## src/rtl/aclk_alarm_bank_if.sv

```systemverilog
// Alarm bank interface: slot load/enable, current time, user controls and display/ring outputs.
// master = key-entry/timekeeping side, slave = the alarm bank.
interface aclk_alarm_bank_if #(
  parameter int NUM_ALARMS = 4
);
  localparam int IDX_W = $clog2(NUM_ALARMS);

  logic             load_new_a;
  logic [IDX_W-1:0] load_idx;
  logic [3:0]       new_alarm_ms_hr;
  logic [3:0]       new_alarm_ls_hr;
  logic [3:0]       new_alarm_ms_min;
  logic [3:0]       new_alarm_ls_min;
  logic             set_en;
  logic             clr_en;

  logic [3:0]       cur_ms_hr;
  logic [3:0]       cur_ls_hr;
  logic [3:0]       cur_ms_min;
  logic [3:0]       cur_ls_min;
  logic             minute_tick;

  logic             stop_alarm;
  logic             snooze;

  logic [IDX_W-1:0] rd_idx;
  logic [3:0]       rd_ms_hr;
  logic [3:0]       rd_ls_hr;
  logic [3:0]       rd_ms_min;
  logic [3:0]       rd_ls_min;

  logic [NUM_ALARMS-1:0] slot_en;
  logic             sound_alarm;
  logic             snoozed;
  logic [IDX_W-1:0] ring_idx;

  modport master (
    output load_new_a, load_idx,
    output new_alarm_ms_hr, new_alarm_ls_hr, new_alarm_ms_min, new_alarm_ls_min,
    output set_en, clr_en,
    output cur_ms_hr, cur_ls_hr, cur_ms_min, cur_ls_min, minute_tick,
    output stop_alarm, snooze, rd_idx,
    input  rd_ms_hr, rd_ls_hr, rd_ms_min, rd_ls_min,
    input  slot_en, sound_alarm, snoozed, ring_idx
  );

  modport slave (
    input  load_new_a, load_idx,
    input  new_alarm_ms_hr, new_alarm_ls_hr, new_alarm_ms_min, new_alarm_ls_min,
    input  set_en, clr_en,
    input  cur_ms_hr, cur_ls_hr, cur_ms_min, cur_ls_min, minute_tick,
    input  stop_alarm, snooze, rd_idx,
    output rd_ms_hr, rd_ls_hr, rd_ms_min, rd_ls_min,
    output slot_en, sound_alarm, snoozed, ring_idx
  );
endinterface

```

## src/rtl/aclk_alarm_bank.sv

```systemverilog
// Multi-slot BCD alarm store with a shared IDLE/RING/SNOOZE ring controller.
// Slot/enable writes and ring state update on the next edge; rd_* is a combinational read mux.
module aclk_alarm_bank #(
  parameter int NUM_ALARMS = 4,
  parameter int SNOOZE_MIN = 5,
  parameter int RING_MIN   = 3
) (
  input logic             clk,
  input logic             rst,
  aclk_alarm_bank_if.slave bus
);
  localparam int IDX_W = $clog2(NUM_ALARMS);

  typedef struct packed {
    logic [3:0] ms_hr;
    logic [3:0] ls_hr;
    logic [3:0] ms_min;
    logic [3:0] ls_min;
  } bcd_time_t;

  typedef enum logic [1:0] {
    IDLE   = 2'd0,
    RING   = 2'd1,
    SNOOZE = 2'd2
  } state_t;

  bcd_time_t             slot_tm [NUM_ALARMS];
  logic [NUM_ALARMS-1:0] en_q;
  bcd_time_t             cur_tm;
  bcd_time_t             new_tm;
  bcd_time_t             rd_tm;
  bcd_time_t             snz_tgt;
  state_t                state;
  logic                  sound_q;
  logic                  snoozed_q;
  logic [IDX_W-1:0]      ring_idx_q;
  logic [5:0]            tmo_cnt;
  logic                  any_match;
  logic [IDX_W-1:0]      match_idx;

  assign cur_tm = {bus.cur_ms_hr, bus.cur_ls_hr, bus.cur_ms_min, bus.cur_ls_min};
  assign new_tm = {bus.new_alarm_ms_hr, bus.new_alarm_ls_hr,
                   bus.new_alarm_ms_min, bus.new_alarm_ls_min};

  // BCD time plus SNOOZE_MIN minutes, wrapping through midnight.
  function automatic bcd_time_t add_snooze(input bcd_time_t t);
    logic [6:0] min_bin;
    logic [6:0] hr_bin;
    logic [7:0] min_sum;
    bcd_time_t  r;
    min_bin = 7'(t.ms_min) * 7'd10 + 7'(t.ls_min);
    hr_bin  = 7'(t.ms_hr) * 7'd10 + 7'(t.ls_hr);
    min_sum = {1'b0, min_bin} + 8'(SNOOZE_MIN);
    if (min_sum >= 8'd60) begin
      min_sum = min_sum - 8'd60;
      hr_bin  = hr_bin + 7'd1;
    end
    if (hr_bin >= 7'd24) begin
      hr_bin = hr_bin - 7'd24;
    end
    min_bin  = min_sum[6:0];
    r.ms_min = 4'(min_bin / 7'd10);
    r.ls_min = 4'(min_bin % 7'd10);
    r.ms_hr  = 4'(hr_bin / 7'd10);
    r.ls_hr  = 4'(hr_bin % 7'd10);
    return r;
  endfunction

  // Slot store and enable bits; compare logic below sees the pre-write values.
  always_ff @(posedge clk or posedge rst) begin
    if (rst) begin
      for (int k = 0; k < NUM_ALARMS; k++) begin
        slot_tm[k] <= '0;
      end
      en_q <= '0;
    end else begin
      for (int k = 0; k < NUM_ALARMS; k++) begin
        if (bus.load_idx == IDX_W'(k)) begin
          if (bus.load_new_a) begin
            slot_tm[k] <= new_tm;
          end
          if (bus.clr_en) begin
            en_q[k] <= 1'b0;
          end else if (bus.set_en) begin
            en_q[k] <= 1'b1;
          end
        end
      end
    end
  end

  // Descending scan so the lowest matching slot index wins.
  always_comb begin
    any_match = 1'b0;
    match_idx = '0;
    for (int k = NUM_ALARMS - 1; k >= 0; k--) begin
      if (bus.minute_tick && en_q[k] && (slot_tm[k] == cur_tm)) begin
        any_match = 1'b1;
        match_idx = IDX_W'(k);
      end
    end
  end

  always_comb begin
    rd_tm = '0;
    for (int k = 0; k < NUM_ALARMS; k++) begin
      if (bus.rd_idx == IDX_W'(k)) begin
        rd_tm = slot_tm[k];
      end
    end
  end

  // Ring controller. Priority within RING: stop > snooze > timeout; matches only act from IDLE.
  always_ff @(posedge clk or posedge rst) begin
    if (rst) begin
      state      <= IDLE;
      sound_q    <= 1'b0;
      snoozed_q  <= 1'b0;
      ring_idx_q <= '0;
      snz_tgt    <= '0;
      tmo_cnt    <= '0;
    end else begin
      case (state)
        IDLE: begin
          if (any_match) begin
            state      <= RING;
            sound_q    <= 1'b1;
            ring_idx_q <= match_idx;
            tmo_cnt    <= '0;
          end
        end
        RING: begin
          if (bus.stop_alarm) begin
            state   <= IDLE;
            sound_q <= 1'b0;
          end else if (bus.snooze) begin
            state     <= SNOOZE;
            sound_q   <= 1'b0;
            snoozed_q <= 1'b1;
            snz_tgt   <= add_snooze(cur_tm);
          end else if (bus.minute_tick) begin
            tmo_cnt <= tmo_cnt + 6'd1;
            if (tmo_cnt == 6'(RING_MIN - 1)) begin
              state   <= IDLE;
              sound_q <= 1'b0;
            end
          end
        end
        SNOOZE: begin
          if (bus.stop_alarm) begin
            state     <= IDLE;
            snoozed_q <= 1'b0;
          end else if (bus.minute_tick && (cur_tm == snz_tgt)) begin
            state     <= RING;
            sound_q   <= 1'b1;
            snoozed_q <= 1'b0;
            tmo_cnt   <= '0;
          end
        end
        default: begin
          state     <= IDLE;
          sound_q   <= 1'b0;
          snoozed_q <= 1'b0;
        end
      endcase
    end
  end

  assign bus.rd_ms_hr    = rd_tm.ms_hr;
  assign bus.rd_ls_hr    = rd_tm.ls_hr;
  assign bus.rd_ms_min   = rd_tm.ms_min;
  assign bus.rd_ls_min   = rd_tm.ls_min;
  assign bus.slot_en     = en_q;
  assign bus.sound_alarm = sound_q;
  assign bus.snoozed     = snoozed_q;
  assign bus.ring_idx    = ring_idx_q;

endmodule

```

## src/flat_wrapper.sv

```systemverilog
// flat-port wrapper written by rule: the top's interface ports become plain ports
module aclk_alarm_bank_flat 
#(
  parameter int NUM_ALARMS = 4,
  parameter int SNOOZE_MIN = 5,
  parameter int RING_MIN   = 3
)
  (clk, rst, bus_load_new_a, bus_load_idx, bus_new_alarm_ms_hr, bus_new_alarm_ls_hr, bus_new_alarm_ms_min, bus_new_alarm_ls_min, bus_set_en, bus_clr_en, bus_cur_ms_hr, bus_cur_ls_hr, bus_cur_ms_min, bus_cur_ls_min, bus_minute_tick, bus_stop_alarm, bus_snooze, bus_rd_idx, bus_rd_ms_hr, bus_rd_ls_hr, bus_rd_ms_min, bus_rd_ls_min, bus_slot_en, bus_sound_alarm, bus_snoozed, bus_ring_idx);
  aclk_alarm_bank_if #(.NUM_ALARMS(NUM_ALARMS)) bus_i ();
  input logic clk;
  input logic rst;
  input wire logic [$bits(bus_i.load_new_a)-1:0] bus_load_new_a;
  input wire logic [$bits(bus_i.load_idx)-1:0] bus_load_idx;
  input wire logic [$bits(bus_i.new_alarm_ms_hr)-1:0] bus_new_alarm_ms_hr;
  input wire logic [$bits(bus_i.new_alarm_ls_hr)-1:0] bus_new_alarm_ls_hr;
  input wire logic [$bits(bus_i.new_alarm_ms_min)-1:0] bus_new_alarm_ms_min;
  input wire logic [$bits(bus_i.new_alarm_ls_min)-1:0] bus_new_alarm_ls_min;
  input wire logic [$bits(bus_i.set_en)-1:0] bus_set_en;
  input wire logic [$bits(bus_i.clr_en)-1:0] bus_clr_en;
  input wire logic [$bits(bus_i.cur_ms_hr)-1:0] bus_cur_ms_hr;
  input wire logic [$bits(bus_i.cur_ls_hr)-1:0] bus_cur_ls_hr;
  input wire logic [$bits(bus_i.cur_ms_min)-1:0] bus_cur_ms_min;
  input wire logic [$bits(bus_i.cur_ls_min)-1:0] bus_cur_ls_min;
  input wire logic [$bits(bus_i.minute_tick)-1:0] bus_minute_tick;
  input wire logic [$bits(bus_i.stop_alarm)-1:0] bus_stop_alarm;
  input wire logic [$bits(bus_i.snooze)-1:0] bus_snooze;
  input wire logic [$bits(bus_i.rd_idx)-1:0] bus_rd_idx;
  output wire logic [$bits(bus_i.rd_ms_hr)-1:0] bus_rd_ms_hr;
  output wire logic [$bits(bus_i.rd_ls_hr)-1:0] bus_rd_ls_hr;
  output wire logic [$bits(bus_i.rd_ms_min)-1:0] bus_rd_ms_min;
  output wire logic [$bits(bus_i.rd_ls_min)-1:0] bus_rd_ls_min;
  output wire logic [$bits(bus_i.slot_en)-1:0] bus_slot_en;
  output wire logic [$bits(bus_i.sound_alarm)-1:0] bus_sound_alarm;
  output wire logic [$bits(bus_i.snoozed)-1:0] bus_snoozed;
  output wire logic [$bits(bus_i.ring_idx)-1:0] bus_ring_idx;
  assign bus_i.load_new_a = bus_load_new_a;
  assign bus_i.load_idx = bus_load_idx;
  assign bus_i.new_alarm_ms_hr = bus_new_alarm_ms_hr;
  assign bus_i.new_alarm_ls_hr = bus_new_alarm_ls_hr;
  assign bus_i.new_alarm_ms_min = bus_new_alarm_ms_min;
  assign bus_i.new_alarm_ls_min = bus_new_alarm_ls_min;
  assign bus_i.set_en = bus_set_en;
  assign bus_i.clr_en = bus_clr_en;
  assign bus_i.cur_ms_hr = bus_cur_ms_hr;
  assign bus_i.cur_ls_hr = bus_cur_ls_hr;
  assign bus_i.cur_ms_min = bus_cur_ms_min;
  assign bus_i.cur_ls_min = bus_cur_ls_min;
  assign bus_i.minute_tick = bus_minute_tick;
  assign bus_i.stop_alarm = bus_stop_alarm;
  assign bus_i.snooze = bus_snooze;
  assign bus_i.rd_idx = bus_rd_idx;
  assign bus_rd_ms_hr = bus_i.rd_ms_hr;
  assign bus_rd_ls_hr = bus_i.rd_ls_hr;
  assign bus_rd_ms_min = bus_i.rd_ms_min;
  assign bus_rd_ls_min = bus_i.rd_ls_min;
  assign bus_slot_en = bus_i.slot_en;
  assign bus_sound_alarm = bus_i.sound_alarm;
  assign bus_snoozed = bus_i.snoozed;
  assign bus_ring_idx = bus_i.ring_idx;
  aclk_alarm_bank #(.NUM_ALARMS(NUM_ALARMS), .SNOOZE_MIN(SNOOZE_MIN), .RING_MIN(RING_MIN)) u_core (.clk(clk), .rst(rst), .bus(bus_i));
endmodule
```

## config.mk

```make
export PLATFORM = ihp-sg13g2
export DESIGN_NAME = aclk_alarm_bank_flat
export DESIGN_NICKNAME = d
export VERILOG_FILES = /design/src/rtl/aclk_alarm_bank_if.sv /design/src/rtl/aclk_alarm_bank.sv /design/src/flat_wrapper.sv
export SDC_FILE = /design/constraint.sdc
export NUM_CORES = 1
export LEC_CHECK = 0
export BUFFER_PORTS_ARGS = -buffer_cell sg13g2_buf_2
export CORE_UTILIZATION = 65
export CTS_BUF_LIST = sg13g2_buf_2 sg13g2_buf_4 sg13g2_buf_8
export DETAILED_ROUTE_END_ITERATION = 8
export GPL_ROUTABILITY_DRIVEN = 0
export PLACE_DENSITY = 0.95
export SYNTH_ARGS = -nofsm -noshare
export SYNTH_HDL_FRONTEND = slang
export SYNTH_SLANG_ARGS = --single-unit
```

## constraint.sdc

```tcl
create_clock -name clk -period 4.9 [get_ports clk]
set_input_delay 0.245 -clock clk [delete_from_list [all_inputs] [get_ports clk]]
set_output_delay 0.245 -clock clk [all_outputs]
set_load 0.1 [all_outputs]
```

=== Word-level counts from Yosys, hierarchy flattened ===
Index checks and enable logic that the tools add are counted.
W data, S select, Z words.

* Bitwise operators: 2
* Muxes and demuxes: 54
* Reduce and logical (&&, ||, !) cells: 28
* Divide/modulo/power cells: 4
* Multiply operators: 2
* Add/subtract/negate cells: 7
* Order comparisons: 2
* Equality and inequality tests: 24

{| class="wikitable"
|+ Operators by type and width
! kind !! number
|-
| $mux W7 || 12
|-
| $eq A16 B16 Y1 || 5
|-
| $mux W16 || 4
|-
| $mux W6 || 6
|-
| $mux W2 || 11
|-
| $pmux W6 S3 || 1
|-
| $reduce_and A2 Y1 || 9
|-
| $mux W1 || 17
|-
| $add A7 B4 Y7 || 2
|-
| $div A7 B4 Y7 const B || 2
|-
| $mod A7 B4 Y7 const B || 2
|-
| $mul A4 B3 Y6 const B || 2
|-
| $eq A2 B2 Y1 const B || 5
|-
| $ne A2 B2 Y1 const B || 5
|-
| $logic_and A1 B1 Y1 || 9
|-
| $add A7 B3 Y8 const B || 1
|-
| $ge A8 B6 Y1 const B || 1
|-
| $reduce_and A4 Y1 || 2
|-
| $add A7 B1 Y7 const B || 1
|-
| $ge A7 B5 Y1 const B || 1
|-
| $reduce_and A7 Y1 || 1
|-
| $sub A7 B5 Y7 const B || 1
|-
| $sub A7 B6 Y7 const B || 1
|-
| $add A6 B1 Y6 const B || 1
|-
| 14 further kinds || 21
|}

* Flip-flop bits (word level): 96
* Input bits: 44
* Word-level logic and storage cells: 152

=== Depth between registers and ports, before layout ===
Gate-level depths: netlist of the first run.

* Depth in word-level cells: 14
* Gate-level depth with buffers: 17

=== Least setup slack after synthesis of the first run ===
Ideal clock, no wire load.

* Path kind: input -> register
* Start point: input port bus_cur_ms_min[1]
* End point: register u_core.snz_tgt[3] (netlist name)
* Library setup time: 0.127 ns
* Slack: 2.919 ns
* Cell stages on the path: 15
* Arrival: 1.854 ns
* Data required time: 4.773 ns
* Buffers on the path: 5
* Cell sequence: buf_8 and2_1 buf_4 a221oi_1 buf_4 mux2_1 buf_2 a21o_1 o21ai_1 nand2_2 a221oi_1 buf_4 nor2b_2 o21ai_1 o21ai_1

* Word-level cells in the longest chain between the ends: 9
* Elaborated cells between the ends (all ways): 10
* Those cells by class: add/sub (3); mul (1); div (1); order compare (1); mux (4)

{| class="wikitable"
|+ RTL lines
! item !! line !! text
|-
| start, declared || flat_wrapper.sv:22 || <nowiki>input wire logic [$bits(bus_i.cur_ms_min)-1:0] bus_cur_ms_min;</nowiki>
|-
| $mul A4 B3 Y6 (*) || aclk_alarm_bank.sv:51 || <nowiki>min_bin = 7'(t.ms_min) * 7'd10 + 7'(t.ls_min);</nowiki>
|-
| $add A7 B4 Y7 (*) || aclk_alarm_bank.sv:51 ||
|-
| $add A7 B3 Y8 (*) || aclk_alarm_bank.sv:53 || <nowiki>min_sum = {1'b0, min_bin} + 8'(SNOOZE_MIN);</nowiki>
|-
| $sub A7 B6 Y7 or $ge A8 B6 Y1 (tied branches) || aclk_alarm_bank.sv:55, aclk_alarm_bank.sv:54 ||
|-
| $mux W7 (*) || aclk_alarm_bank.sv:54 || <nowiki>if (min_sum >= 8'd60) begin</nowiki>
|-
| $mux W7 (*) || aclk_alarm_bank.sv:136 || <nowiki>end else if (bus.snooze) begin</nowiki>
|-
| $mux W7 (*) || aclk_alarm_bank.sv:133 || <nowiki>if (bus.stop_alarm) begin</nowiki>
|-
| $mux W7 (*) || aclk_alarm_bank.sv:123 || <nowiki>case (state)</nowiki>
|-
| $mod A7 B4 Y7 (*) || aclk_alarm_bank.sv:63 || <nowiki>r.ls_min = 4'(min_bin % 7'd10);</nowiki>
|-
| end signal, assigned || aclk_alarm_bank.sv:140 || <nowiki>snz_tgt <= add_snooze(cur_tm);</nowiki>
|-
| end, declared || aclk_alarm_bank.sv:32 || <nowiki>bcd_time_t snz_tgt;</nowiki>
|}

Mark *: on every way between the ends. The rest lies on a longest branch, timed or not. The select of a mux whose other input is x is not followed.
A chain may end at the register's enable or synchronous reset.

=== Final worst setup path of the first run ===
* Start point: input port bus_cur_ms_min[1]
* End point: register u_core.snz_tgt[10] (netlist name)

* Word-level cells in the longest chain between the ends: 14
* Elaborated cells between the ends (all ways): 15
* Those cells by class: add/sub (3); mul (1); div (1); order compare (2); mux (8)

{| class="wikitable"
|+ RTL lines
! item !! line !! text
|-
| $mul A4 B3 Y6 (*) || aclk_alarm_bank.sv:51 ||
|-
| $add A7 B4 Y7 (*) || aclk_alarm_bank.sv:51 ||
|-
| $add A7 B3 Y8 (*) || aclk_alarm_bank.sv:53 ||
|-
| $ge A8 B6 Y1 (*) || aclk_alarm_bank.sv:54 ||
|-
| $mux W7 (*) || aclk_alarm_bank.sv:54 ||
|-
| $mux W7 (*) || aclk_alarm_bank.sv:136 ||
|-
| $mux W7 (*) || aclk_alarm_bank.sv:133 ||
|-
| $mux W7 (*) || aclk_alarm_bank.sv:123 ||
|-
| $sub A7 B5 Y7 or $ge A7 B5 Y1 (tied branches) || aclk_alarm_bank.sv:59, aclk_alarm_bank.sv:58 ||
|-
| $mux W7 (*) || aclk_alarm_bank.sv:58 || <nowiki>if (hr_bin >= 7'd24) begin</nowiki>
|-
| $mux W7 (*) || aclk_alarm_bank.sv:136 ||
|-
| $mux W7 (*) || aclk_alarm_bank.sv:133 ||
|-
| $mux W7 (*) || aclk_alarm_bank.sv:123 ||
|-
| $mod A7 B4 Y7 (*) || aclk_alarm_bank.sv:65 || <nowiki>r.ls_hr = 4'(hr_bin % 7'd10);</nowiki>
|}

Marked as above.

==> qor.txt, run 1 <==
Root buf cell: buf_8
Port buffer count: 67
CP Cell Sequence: buf_2, buf_1, nor2_2, nor2_1, a221oi_1, mux2_1, a21oi_1, a21o_1, a221oi_1, buf_1, nor2_1, a221oi_1, o21ai_1, mux2_1
Final setup violation count: 0
Type of origin of the critical path: input port
Slew @ Worst Pin: 0.561 ns
Sequential area share after synthesis: 36.7%
Drt drc: 0
Static leakage: 453 nW
Core ar.: 0.0189 mm²
Clock power frac: 18.2%
Worst path slowest cell: a221oi_1
Synth warnings: 1
IO Pins: 68
Initial DRC count: 751
Crit path max fanout: 8
Global route hottest layer: Metal2
Well Taps: 0
Mean Syn Cell Area: 16.9 µm²
GR Layer Usage Metal4: 2.92%
Sequential share of power: 53.0%
Total negative slack: 0 ns
Net Count, Synth: 795
Arr. time, crit path: 2.82 ns
Distinct cell type count of the synthesized netlist: 39
Logic pwr share: 28.8%
Max-fanout violation count: 1
DIE HEIGHT: 175 µm
Outcome: finished, violations left
Starting density of the core: 67.0%
Sw Ratio: 29.6%
Layout Nets: 873
Largest net degree at the start of global routing: 17
Vias in the first global route: 6143
First-pass GRT wire length: 45.8 mm
Vias/cell: 7.95
Worst-path clk slew: 0.03 ns
FMAX: 0.369 GHz
Yosys reg bits: 95
Post-route ant nets: 0
Max Clock Skew: 0.00595 ns
Slew Limit Fails: 0
Vias: 6581
Crit share post-route: 55.2%
Antenna cell count: 0
Metal2 Use GR: 36.7%
Metal3 Usage GRT: 16.2%
CP Data Required Time: 5.02 ns
Final HPWL DP: 22.0 mm
Cts bufs inserted: 17
Die X: 175 µm
Tot GR Track Use: 13.2%
Max Root-Sink Buffers: 2
Synth Cell Area: 0.0127 mm²
H-Tree Depth: 4
Share of cells above drive strength 1: 11.4%
Initial antenna violation count: 0
Relative slew slack: 77.6%
DR pass1 iterations: 4
Post-CTS Setup Bufs: 0
Minimum clock period: 2.71 ns
Unrepaired setup endpoints after global routing: false
Worst vdd ir: 2.19 mV
Total gr overflow: 0
Most frequent CP cell: a221oi_1
Wire per inst: 36.0 µm
Leading cell types in the layout, fill and taps excluded: dfrbpq_1 (95), mux2_1 (76), xor2_1 (67), buf_2 (67)
CTS tree: done
Post-cts sizing count: 0
Post-Syn Instances: 751
Power per cell area: 187 mW/mm²
CP max stage delay: 0.47 ns
Hold crit path type: in2reg
Psw: 739 µW
Post-synth top flop: dfrbpq_1
Crit end category: register
Hold_buf cts: 0
Wirelength, routed: 29.8 mm
Clock Sink Count: 95
Skew-Pair Late Insertion Delay: 0.24 ns
Failing checks: fanout limit
Cell-internal power: 1.76 mW
Tot Pwr: 2.49 mW
Placement Rows: 36
Die area: 0.0305 mm²
Most common cell after layout, fill and taps aside: dfrbpq_1
Max_cap viols: 0
Final hold violations: 0
Area growth from synthesis to layout: 5.05%
Critical path class: in2reg
## cell families after synthesis
kind of cell / count (synthesis) / share of synthesized area, %
simple gates: 214 / 15.8
compound gates: 147 / 11.8
xor+xnor: 105 / 12.0
buf+inv: 96 / 7.64
flops: 95 / 36.7
mux: 94 / 16.1
## state kept, by name, summed over array words and instances, names as in the netlist
register	count
u_core.bus.ring_idx	2
u_core.bus.slot_en	4
u_core.bus.snoozed	1
u_core.bus.sound_alarm	1
u_core.slot_tm	64
u_core.snz_tgt	15
u_core.state	2
u_core.tmo_cnt	6
## power groups by stage
stage | combinational (mW) | clock [mW] | sequential (mW)
floorplan | 0.540 | 0 | 1.32
global placement | 0.656 | 0 | 1.31
detailed placement | 0.692 | 0 | 1.33
CTS | 0.708 | 0.451 | 1.32
global route | 0.764 | 0.477 | 1.33
finish | 0.719 | 0.454 | 1.32
## final timing paths
kind,from,slack (ns),end,cells past startpoint
worst max-delay path,bus_cur_ms_min[1],2.19,u_core.snz_tgt[10]$_DFFE_PP0P_,14
worst min-delay path,bus_clr_en,0.18,u_core.bus.slot_en[2]$_DFFE_PP0P_,2
worst max register to register,u_core.slot_tm[12]$_DFFE_PP0P_,2.88,u_core.tmo_cnt[5]$_DFFE_PP0P_,11
worst min register to register,u_core.snz_tgt[6]$_DFFE_PP0P_,0.30,u_core.snz_tgt[6]$_DFFE_PP0P_,2
max in group asynchronous,rst,3.22,u_core.snz_tgt[2]$_DFFE_PP0P_,7
min in group asynchronous,rst,0.36,u_core.bus.slot_en[0]$_DFFE_PP0P_,2
## synth_stat cells, types with 4 or more instances
master     n  area, µm²
nor2b_1   14        127
and3_1     8        102
nor4_1    18        196
or2_1     12        109
a21oi_1   42        381
buf_4     14        203
o21ai_1   63        572
xor2_1    67        973
and4_1     8        116
nor2_1    34        247
nand3b_1   4       50.8
and2_1    14        127
nand2_1   34        247
a22oi_1   12        130
mux2_1    76       1380
dfrbpq_1  95       4650
buf_8      9        212
a221oi_1  15        218
nor3_1    18        163
buf_1     31        225
buf_2     16        145
inv_1     24        131
mux4_1    17        648
nand4_1   12        131
a21o_1    14        178
xnor2_1   38        552
nand3_1   15        136
nand2b_1  13        118
## final cells by class
class | instances | area, µm²
clock inverters | 1 | 5.44
multi-input cells | 560 | 7060
flip-flops and latches | 95 | 4650
fillers | 790 | 5620
clock buffers | 17 | 401
repair buffers | 130 | 1070
inverters | 25 | 138
## critical path: cells and delay by family
family	cells	cell delay, ns
buffers and inverters	3	0.48
multiplexers	2	0.42
AND/OR/NAND/NOR	3	0.29
AO/OA/AOI/OAI	6	1.38
## routing by layer
| metal | vias up | wire length (µm) |
|---|---|---|
| Metal4 | 11 | 4450 |
| Metal2 | 3071 | 14400 |
| Metal1 | 2893 | - |
| Metal5 | - | 38 |
| Metal3 | 606 | 10800 |
## metrics by stage
| stage | area (µm²) | cells | hold slack, ns | worst slack (ns) | util [%] |
|---|---|---|---|---|---|
| 2_1_floorplan | 12700 | 751 | 0.270 | 2.81 | - |
| 3_3_place_gp | 12900 | 810 | 0.281 | 2.27 | 68.2 |
| 3_5_place_dp | 12900 | 810 | 0.285 | 2.05 | 68.2 |
| 4_1_cts | 13300 | 828 | 0.162 | 2.29 | 70.4 |
| 5_1_grt | 13300 | 828 | 0.165 | 2.07 | 70.4 |
| 6_report | 13300 | 828 | 0.178 | 2.19 | 70.4 |
(Power assumes the default switching activity.)
==> run 2: changes to the inputs <==
--- a/config.mk
+++ b/config.mk
@@ -6,11 +6,11 @@
 export NUM_CORES = 1
 export LEC_CHECK = 0
 export BUFFER_PORTS_ARGS = -buffer_cell sg13g2_buf_2
-export CORE_UTILIZATION = 65
+export CORE_UTILIZATION = 56
 export CTS_BUF_LIST = sg13g2_buf_2 sg13g2_buf_4 sg13g2_buf_8
 export DETAILED_ROUTE_END_ITERATION = 8
 export GPL_ROUTABILITY_DRIVEN = 0
-export PLACE_DENSITY = 0.95
+export PLACE_DENSITY = 0.88
 export SYNTH_ARGS = -nofsm -noshare
 export SYNTH_HDL_FRONTEND = slang
 export SYNTH_SLANG_ARGS = --single-unit
==> constraint.sdc (replaced) <==
create_clock -name clk -period 2.4 [get_ports clk]
set_input_delay 0.12 -clock clk [delete_from_list [all_inputs] [get_ports clk]]
set_output_delay 0.12 -clock clk [all_outputs]
set_load 0.1 [all_outputs]
==> run 2 against run 1 <==
  * The run still ends with fanout limit unresolved
  * Via count decreased by 8.6%
  * Die area is 13% higher
  * Combinational power rose by 99%
  * Count of clock-buffer cells in the layout unchanged
  * Routed wire length is 14% lower
  * Total power grew 100%
  * Sequential cell count unchanged
  * Core utilization is 9.5 points lower
  * Worst hold slack worse by 0.12 ns
  * Register-to-register slack lost 2.6 ns
  * Sequential power up 100%
  * Critical path type is now reg2reg
  * Critical endpoint is now u_core.tmo_cnt[2]$_DFFE_PP0P_
  * Highest routed layer unchanged
==> qor.txt, run 2 (synthesis gave the netlist of run 1 again) <==
Critical path class: reg2reg (was in2reg)
Relative slew slack: 84.1% (was 77.6%)
Outcome: finished, violations left (unchanged)
Reg with most FFs: u_core.slot_tm (unchanged)
Static leakage: 629 nW (was 453 nW)
Tot GR Track Use: 10.0% (was 13.2%)
Final setup violation count: 0 (unchanged)
Top Registers: u_core.slot_tm x64, u_core.snz_tgt x15, u_core.tmo_cnt x6 (unchanged)
Wire per inst: 30.2 µm (was 36.0 µm)
Leading cell types in the layout, fill and taps excluded: dfrbpq_1 (95), buf_2 (77), mux2_1 (76) (was dfrbpq_1 (95), mux2_1 (76), xor2_1 (67), buf_2 (67))
Largest net degree at the start of global routing: 17 (unchanged)
Area post-placement: 0.0131 mm² (was 0.0129 mm²)
Hold_buf cts: 0 (unchanged)
Cts bufs inserted: 17 (unchanged)
Core ar.: 0.0221 mm² (was 0.0189 mm²)
Unrepaired setup endpoints after global routing: false (unchanged)
Hold crit path type: in2reg (unchanged)
Post-cts sizing count: 0 (unchanged)
Max_cap viols: 0 (unchanged)
Die area: 0.0344 mm² (was 0.0305 mm²)
Share of cells above drive strength 1: 12.3% (was 11.4%)
Starting density of the core: 57.3% (was 67.0%)
Total negative slack: 0 ns (unchanged)
Crit end category: register (unchanged)
Max-fanout violation count: 1 (unchanged)
Arr. time, crit path: 2.20 ns (was 2.82 ns)
Final HPWL DP: 19.8 mm (was 22.0 mm)
Type of origin of the critical path: register (was input port)
IO Pins: 68 (unchanged)
Drt drc: 0 (unchanged)
Clock Sink Count: 95 (unchanged)
Vias: 6014 (was 6581)
Initial antenna violation count: 0 (unchanged)
Slew Limit Fails: 0 (unchanged)
Antenna cell count: 0 (unchanged)
Vias in the first global route: 5835 (was 6143)
Slew @ Worst Pin: 0.400 ns (was 0.561 ns)
Crit share post-route: 87.2%
H-Tree Depth: 4 (unchanged)
Vias/cell: 7.10 (was 7.95)
Fin util: 60.9% (was 70.4%)
FMAX: 0.478 GHz
DR pass1 iterations: 5 (was 4)
Die X: 186 µm (was 175 µm)
Worst vdd ir: 3.51 mV (was 2.19 mV)
Total gr overflow: 0 (unchanged)
Most common cell after layout, fill and taps aside: dfrbpq_1 (unchanged)
Placement Rows: 39 (was 36)
Final Cell Area: 0.0135 mm² (was 0.0133 mm²)
DIE HEIGHT: 186 µm (was 175 µm)
Crit path max fanout: 4 (was 8)
FILL cells: 1113 (was 790)
Largest register FFs: 64 (unchanged)
Root buf cell: buf_8 (unchanged)
Area growth from synthesis to layout: 6.28% (was 5.05%)
Final hold violations: 0 (unchanged)
Multi-input gate area: 0.00706 mm² (unchanged)
Max Root-Sink Buffers: 2 (unchanged)
Post-CTS Setup Bufs: 0 (unchanged)
Minimum clock period: 2.09 ns
Fin Hold WS: 0.0563 ns (was 0.178 ns)
Layout Nets: 892 (was 873)
Initial DRC count: 411 (was 751)
Register area: 0.00465 mm² (unchanged)
CTS tree: done (unchanged)
Max Clock Skew: 0.00651 ns (was 0.00595 ns)
CP Data Required Time: 2.50 ns (was 5.02 ns)
Wirelength, routed: 25.6 mm (was 29.8 mm)
Power per cell area: 372 mW/mm² (was 187 mW/mm²)
Port buffer count: 67 (unchanged)
Failing checks: fanout limit (unchanged)
Well Taps: 0 (unchanged)
Post-route ant nets: 0 (unchanged)
Skew-Pair Late Insertion Delay: 0.23 ns (was 0.24 ns)
First-pass GRT wire length: 39.7 mm (was 45.8 mm)
Worst-path clk slew: 0.03 ns (about the same)
run 2: critical path, stage by stage (launching register included):
cell	delay [ns]
dfrbpq_1	0.22
xor2_1	0.16
nor4_1	0.33
and4_1	0.24
nand4_1	0.22
nand4_1	0.15
o21ai_1	0.10
nor2b_1	0.10
a21oi_1	0.16
inv_1	0.11
o21ai_1	0.12
o21ai_1	0.07
run 2: stage by stage:
step                      setup slack [ns]  instances  power (mW)
after global routing                 0.154        847        5.21
after floorplan                      0.434        751        3.80
after CTS                            0.378        847        5.01
after global placement               0.240        829        4.05
after detailed placement             0.164        829        4.10
final                                0.307        847        5.02
run 2: cell type report:
class,count,area share (%)
Clock buffer,17,2.97
Clock inverter,1,0.0404
Inverter,25,1.02
Multi-Input combinational cell,560,52.4
Sequential cell,95,34.5
Timing Repair Buffer,149,9.06
run 2: report_power, final:
| part | total [mW] | switching (mW) | internal [mW] |
|---|---|---|---|
| combinational | 1.43 | 0.846 | 0.581 |
| sequential | 2.68 | 0.183 | 2.50 |
| clock | 0.906 | 0.389 | 0.517 |
run 2: per-layer routing:
layer   wire, µm  track usage, %  part of all wire, %
Metal3     10500            14.5                   41
Metal2     13400            26.2                   52
Metal4      1620           0.755                  6.3
Metal5        10               0                0.039
run 2: worst paths after layout:
path	startpoint	to	slack [ns]	depth (start not counted)
worst max-delay path	u_core.slot_tm[30]$_DFFE_PP0P_	u_core.tmo_cnt[2]$_DFFE_PP0P_	0.31	11
worst min-delay path	bus_clr_en	u_core.bus.slot_en[0]$_DFFE_PP0P_	0.06	2
worst min register to register	u_core.snz_tgt[14]$_DFFE_PP0P_	u_core.snz_tgt[14]$_DFFE_PP0P_	0.29	2
min in group asynchronous	rst	u_core.snz_tgt[15]$_DFFE_PP0P_	0.34	2
worst max register to register	u_core.slot_tm[30]$_DFFE_PP0P_	u_core.tmo_cnt[2]$_DFFE_PP0P_	0.31	11
max in group asynchronous	rst	u_core.slot_tm[18]$_DFFE_PP0P_	1.55	4
==> run 3: changes to the inputs <==
--- a/config.mk
+++ b/config.mk
@@ -5,9 +5,11 @@
 export SDC_FILE = /design/constraint.sdc
 export NUM_CORES = 1
 export LEC_CHECK = 0
+export ABC_AREA = 1
 export BUFFER_PORTS_ARGS = -buffer_cell sg13g2_buf_2
-export CORE_UTILIZATION = 56
+export CORE_UTILIZATION = 55
 export CTS_BUF_LIST = sg13g2_buf_2 sg13g2_buf_4 sg13g2_buf_8
+export CTS_CLUSTER_SIZE = 8
 export DETAILED_ROUTE_END_ITERATION = 8
 export GPL_ROUTABILITY_DRIVEN = 0
 export PLACE_DENSITY = 0.88
==> run 3 against run 2 <==
  * Critical path depth rose by 23
  * Critical path type is now in2reg
  * The flow finishes with violations (fanout limit, setup timing)
  * Worst hold slack got worse by 0.00063 ns
  * Core utilization rose by 8.4 points
==> qor.txt, run 3 <==
Outcome: finished, violations left (unchanged)
Failing checks: fanout limit, setup timing (was fanout limit)
First-pass GRT wire length: 43.7 mm (was 39.7 mm)
Relative slew slack: 90.4% (was 84.1%)
Starting density of the core: 56.3% (was 57.3%)
Vias/cell: 6.39 (was 7.10)
Largest family of logic cells by synthesized area: simple AND/OR/NAND/NOR gates (was multiplexers)
Max Root-Sink Buffers: 2 (unchanged)
Area growth from synthesis to layout: 23.1% (was 6.28%)
Sequential share of power: 49.5% (was 53.5%)
H-Tree Depth: 4 (unchanged)
Logic pwr share: 34.3% (was 28.4%)
Yosys top cell area share: 41.5% (was 36.7%)
Top cell type by total area after synthesis: dfrbpq_1 (unchanged)
Reg with most FFs: u_core.slot_tm (unchanged)
Psw: 1.79 mW (was 1.42 mW)
Root buf cell: buf_8 (unchanged)
DIE HEIGHT: 178 µm (was 186 µm)
Non-Filler Instances: 1102 (was 847)
Mean Syn Cell Area: 13.4 µm² (was 16.9 µm²)
Net Count, Synth: 881 (was 795)
IO Pins: 68 (unchanged)
Wire length on Metal3: 10.8 mm (was 10.5 mm)
CP Data Required Time: 2.51 ns (was 2.50 ns)
Most frequent cell after synthesis: nand2_1 (was dfrbpq_1)
Final setup violation count: 9 (was 0)
Total negative slack: -2.01 ns (was 0 ns)
Clock power frac: 16.2% (was 18.1%)
Synth Cell Area: 0.0112 mm² (was 0.0127 mm²)
Sw Ratio: 31.7% (was 28.3%)
Cts bufs inserted: 17 (unchanged)
Antenna cell count: 0 (unchanged)
Yosys reg bits: 95 (unchanged)
Skew-Pair Late Insertion Delay: 0.24 ns (was 0.23 ns)
Wirelength, routed: 28.2 mm (was 25.6 mm)
Xor and xnor area share after synthesis: 6.08% (was 12.0%)
Register area: 0.00465 mm² (unchanged)
Leading cell types in the layout, fill and taps excluded: buf_1 (210), nand2_1 (160), dfrbpq_1 (95) (was dfrbpq_1 (95), buf_2 (77), mux2_1 (76))
FMAX: 0.355 GHz (was 0.478 GHz)
CP max stage delay: 0.15 ns (was 0.33 ns)
Wl on Metal2: 14.4 mm (was 13.4 mm)
CTS tree: done (unchanged)
FILL cells: 954 (was 1113)
WL Metal4: 2.99 mm (was 1.62 mm)
Cell-internal power: 3.85 mW (was 3.60 mW)
Share of cells above drive strength 1: 14.6% (was 12.3%)
Initial DRC count: 655 (was 411)
Max-fanout violation count: 1 (unchanged)
Core ar.: 0.0199 mm² (was 0.0221 mm²)
Critical path class: in2reg (was reg2reg)
Final WS setup: -0.417 ns (was 0.307 ns)
Vias: 7039 (was 6014)
Vias in the first global route: 6596 (was 5835)
Synth warnings: 1 (unchanged)
Post-Syn Instances: 837 (was 751)
Worst path slowest cell: nand3_1 (was nor4_1)
Fin util: 69.3% (was 60.9%)
Slew Limit Fails: 0 (unchanged)
Top post-synthesis cells by area: dfrbpq_1 (41%), nand2_1 (12%), o21ai_1 (6.8%) (was dfrbpq_1 (37%), mux2_1 (11%), xor2_1 (7.7%))
Power per cell area: 408 mW/mm² (was 372 mW/mm²)
Die X: 178 µm (was 186 µm)
Largest net degree at the start of global routing: 17 (unchanged)
Most frequent CP cell: nand2_2 (was o21ai_1)
Port buffer count: 67 (unchanged)
Arr. time, crit path: 2.92 ns (was 2.20 ns)
Final HPWL DP: 20.1 mm (was 19.8 mm)
Highest metal used: Metal5 (unchanged)
Well Taps: 0 (unchanged)
DR pass1 iterations: 5 (unchanged)
Sequential area share after synthesis: 41.5% (was 36.7%)
Mux contribution to synthesized area: 0.809% (was 16.1%)
Minimum clock period: 2.82 ns (was 2.09 ns)
Compound-Gate Fraction of Synth Area: 15.5% (was 11.8%)
Post-synth top flop: dfrbpq_1 (unchanged)
Drt drc: 0 (unchanged)
Post-route ant nets: 0 (unchanged)
Max_cap viols: 0 (unchanged)
Crit share post-route: 117% (was 87.2%)
Placement Rows: 37 (was 39)
Most common cell after layout, fill and taps aside: buf_1 (was dfrbpq_1)
Worst vdd ir: 7.19 mV (was 3.51 mV)
Final hold violations: 0 (unchanged)
Most frequent cells after synthesis: nand2_1 (187), dfrbpq_1 (95), inv_1 (85) (was dfrbpq_1 (95), mux2_1 (76), xor2_1 (67))
Placed insts: 1013 (was 829)
Worst-path clk slew: 0.03 ns (about the same)
Die area: 0.0316 mm² (was 0.0344 mm²)
Total gr overflow: 0 (unchanged)
Distinct cell type count of the synthesized netlist: 33 (was 39)
Layout Nets: 1147 (was 892)
Simple-gate share of the synthesized area: 28.2% (was 15.8%)
Crit end category: register (unchanged)
Tot GR Track Use: 12.0% (was 10.0%)
Tot Pwr: 5.64 mW (was 5.02 mW)
Multi-input gate area: 0.00584 mm² (was 0.00706 mm²)
Crit path max fanout: 6 (was 4)
Hold crit path type: in2reg (unchanged)
Largest register FFs: 64 (unchanged)
Top Registers: u_core.slot_tm x64, u_core.snz_tgt x15, u_core.tmo_cnt x6 (unchanged)
Clock Sink Count: 95 (unchanged)
Initial antenna violation count: 0 (unchanged)
Wire per inst: 25.6 µm (was 30.2 µm)
Static leakage: 475 nW (was 629 nW)
Slew @ Worst Pin: 0.241 ns (was 0.400 ns)
Type of origin of the critical path: input port (was register)
Unrepaired setup endpoints after global routing: true (was false)
Max Clock Skew: 0.0142 ns (was 0.00651 ns)
==> run 3: layer usage <==
layer   global-route usage [%]  vias up
Metal4                    1.13       12
Metal5                       0        -
Metal3                    16.3      447
Metal1                       -     3384
Metal2                    32.5     3196
==> run 3: cells by family after synthesis <==
kind of cell	after synthesis
compound gates	178
xor+xnor	47
buf+inv	128
flops	95
mux	5
simple gates	384
==> run 3: path summary, 6_finish.rpt <==
check | to | slack [ns] | cells past startpoint | startpoint
max | u_core.snz_tgt[10]$_DFFE_PP0P_ | -0.42 | 34 | bus_cur_ms_min[0]
min | u_core.bus.slot_en[0]$_DFFE_PP0P_ | 0.06 | 2 | bus_clr_en
max reg2reg | u_core.tmo_cnt[5]$_DFFE_PP0P_ | 0.27 | 19 | u_core.bus.slot_en[0]$_DFFE_PP0P_
min reg2reg | u_core.bus.slot_en[0]$_DFFE_PP0P_ | 0.29 | 2 | u_core.bus.slot_en[0]$_DFFE_PP0P_
max in group asynchronous | u_core.snz_tgt[15]$_DFFE_PP0P_ | 1.51 | 5 | rst
min in group asynchronous | u_core.slot_tm[31]$_DFFE_PP0P_ | 0.34 | 3 | rst
==> run 3: layout make-up <==
| class | instances | area share (%) |
|---|---|---|
| repair buffers | 285 | 17.3 |
| inverters | 90 | 3.77 |
| flip-flops and latches | 95 | 33.7 |
| clock inverters | 1 | 0.0394 |
| clock buffers | 17 | 2.90 |
| multi-input cells | 614 | 42.3 |
==> run 3: critical path: cells and delay by family <==
kind / cells / cell delay (ns)
buffers and inverters: 4 / 0.37
XOR/XNOR: 1 / 0.08
AND/OR/NAND/NOR: 28 / 2.26
AO/OA/AOI/OAI: 1 / 0.07
==> run 3: metrics by stage <==
stage                     setup slack, ns  hold WS (ns)  cell area, µm²
final                              -0.417        0.0557           13800
after global routing               -0.652        0.0538           13800
after CTS                          -0.141        0.0370           13800
after detailed placement           -0.525         0.284           12500
after global placement             -0.274         0.279           12500
after floorplan                    -0.285         0.192           11200
==> run 3: repair_timing <==
| item | 4_1_cts | 5_1_grt |
|---|---|---|
| hold buffers | 0 | 0 |
| endpoints found under the setup margin | 8 | 10 |
| gates resized for setup | 46 | 24 |
| pin swaps | 37 | 33 |
| setup buffers | 86 | 18 |
==> run 3: power groups by stage <==
stage	combinational, mW	clock [mW]	sequential [mW]
4_1_cts	1.76	0.905	2.78
5_1_grt	2.10	0.966	2.81
3_3_place_gp	1.54	0	2.79
2_1_floorplan	1.05	0	2.80
3_5_place_dp	1.58	0	2.80
6_report	1.93	0.913	2.79
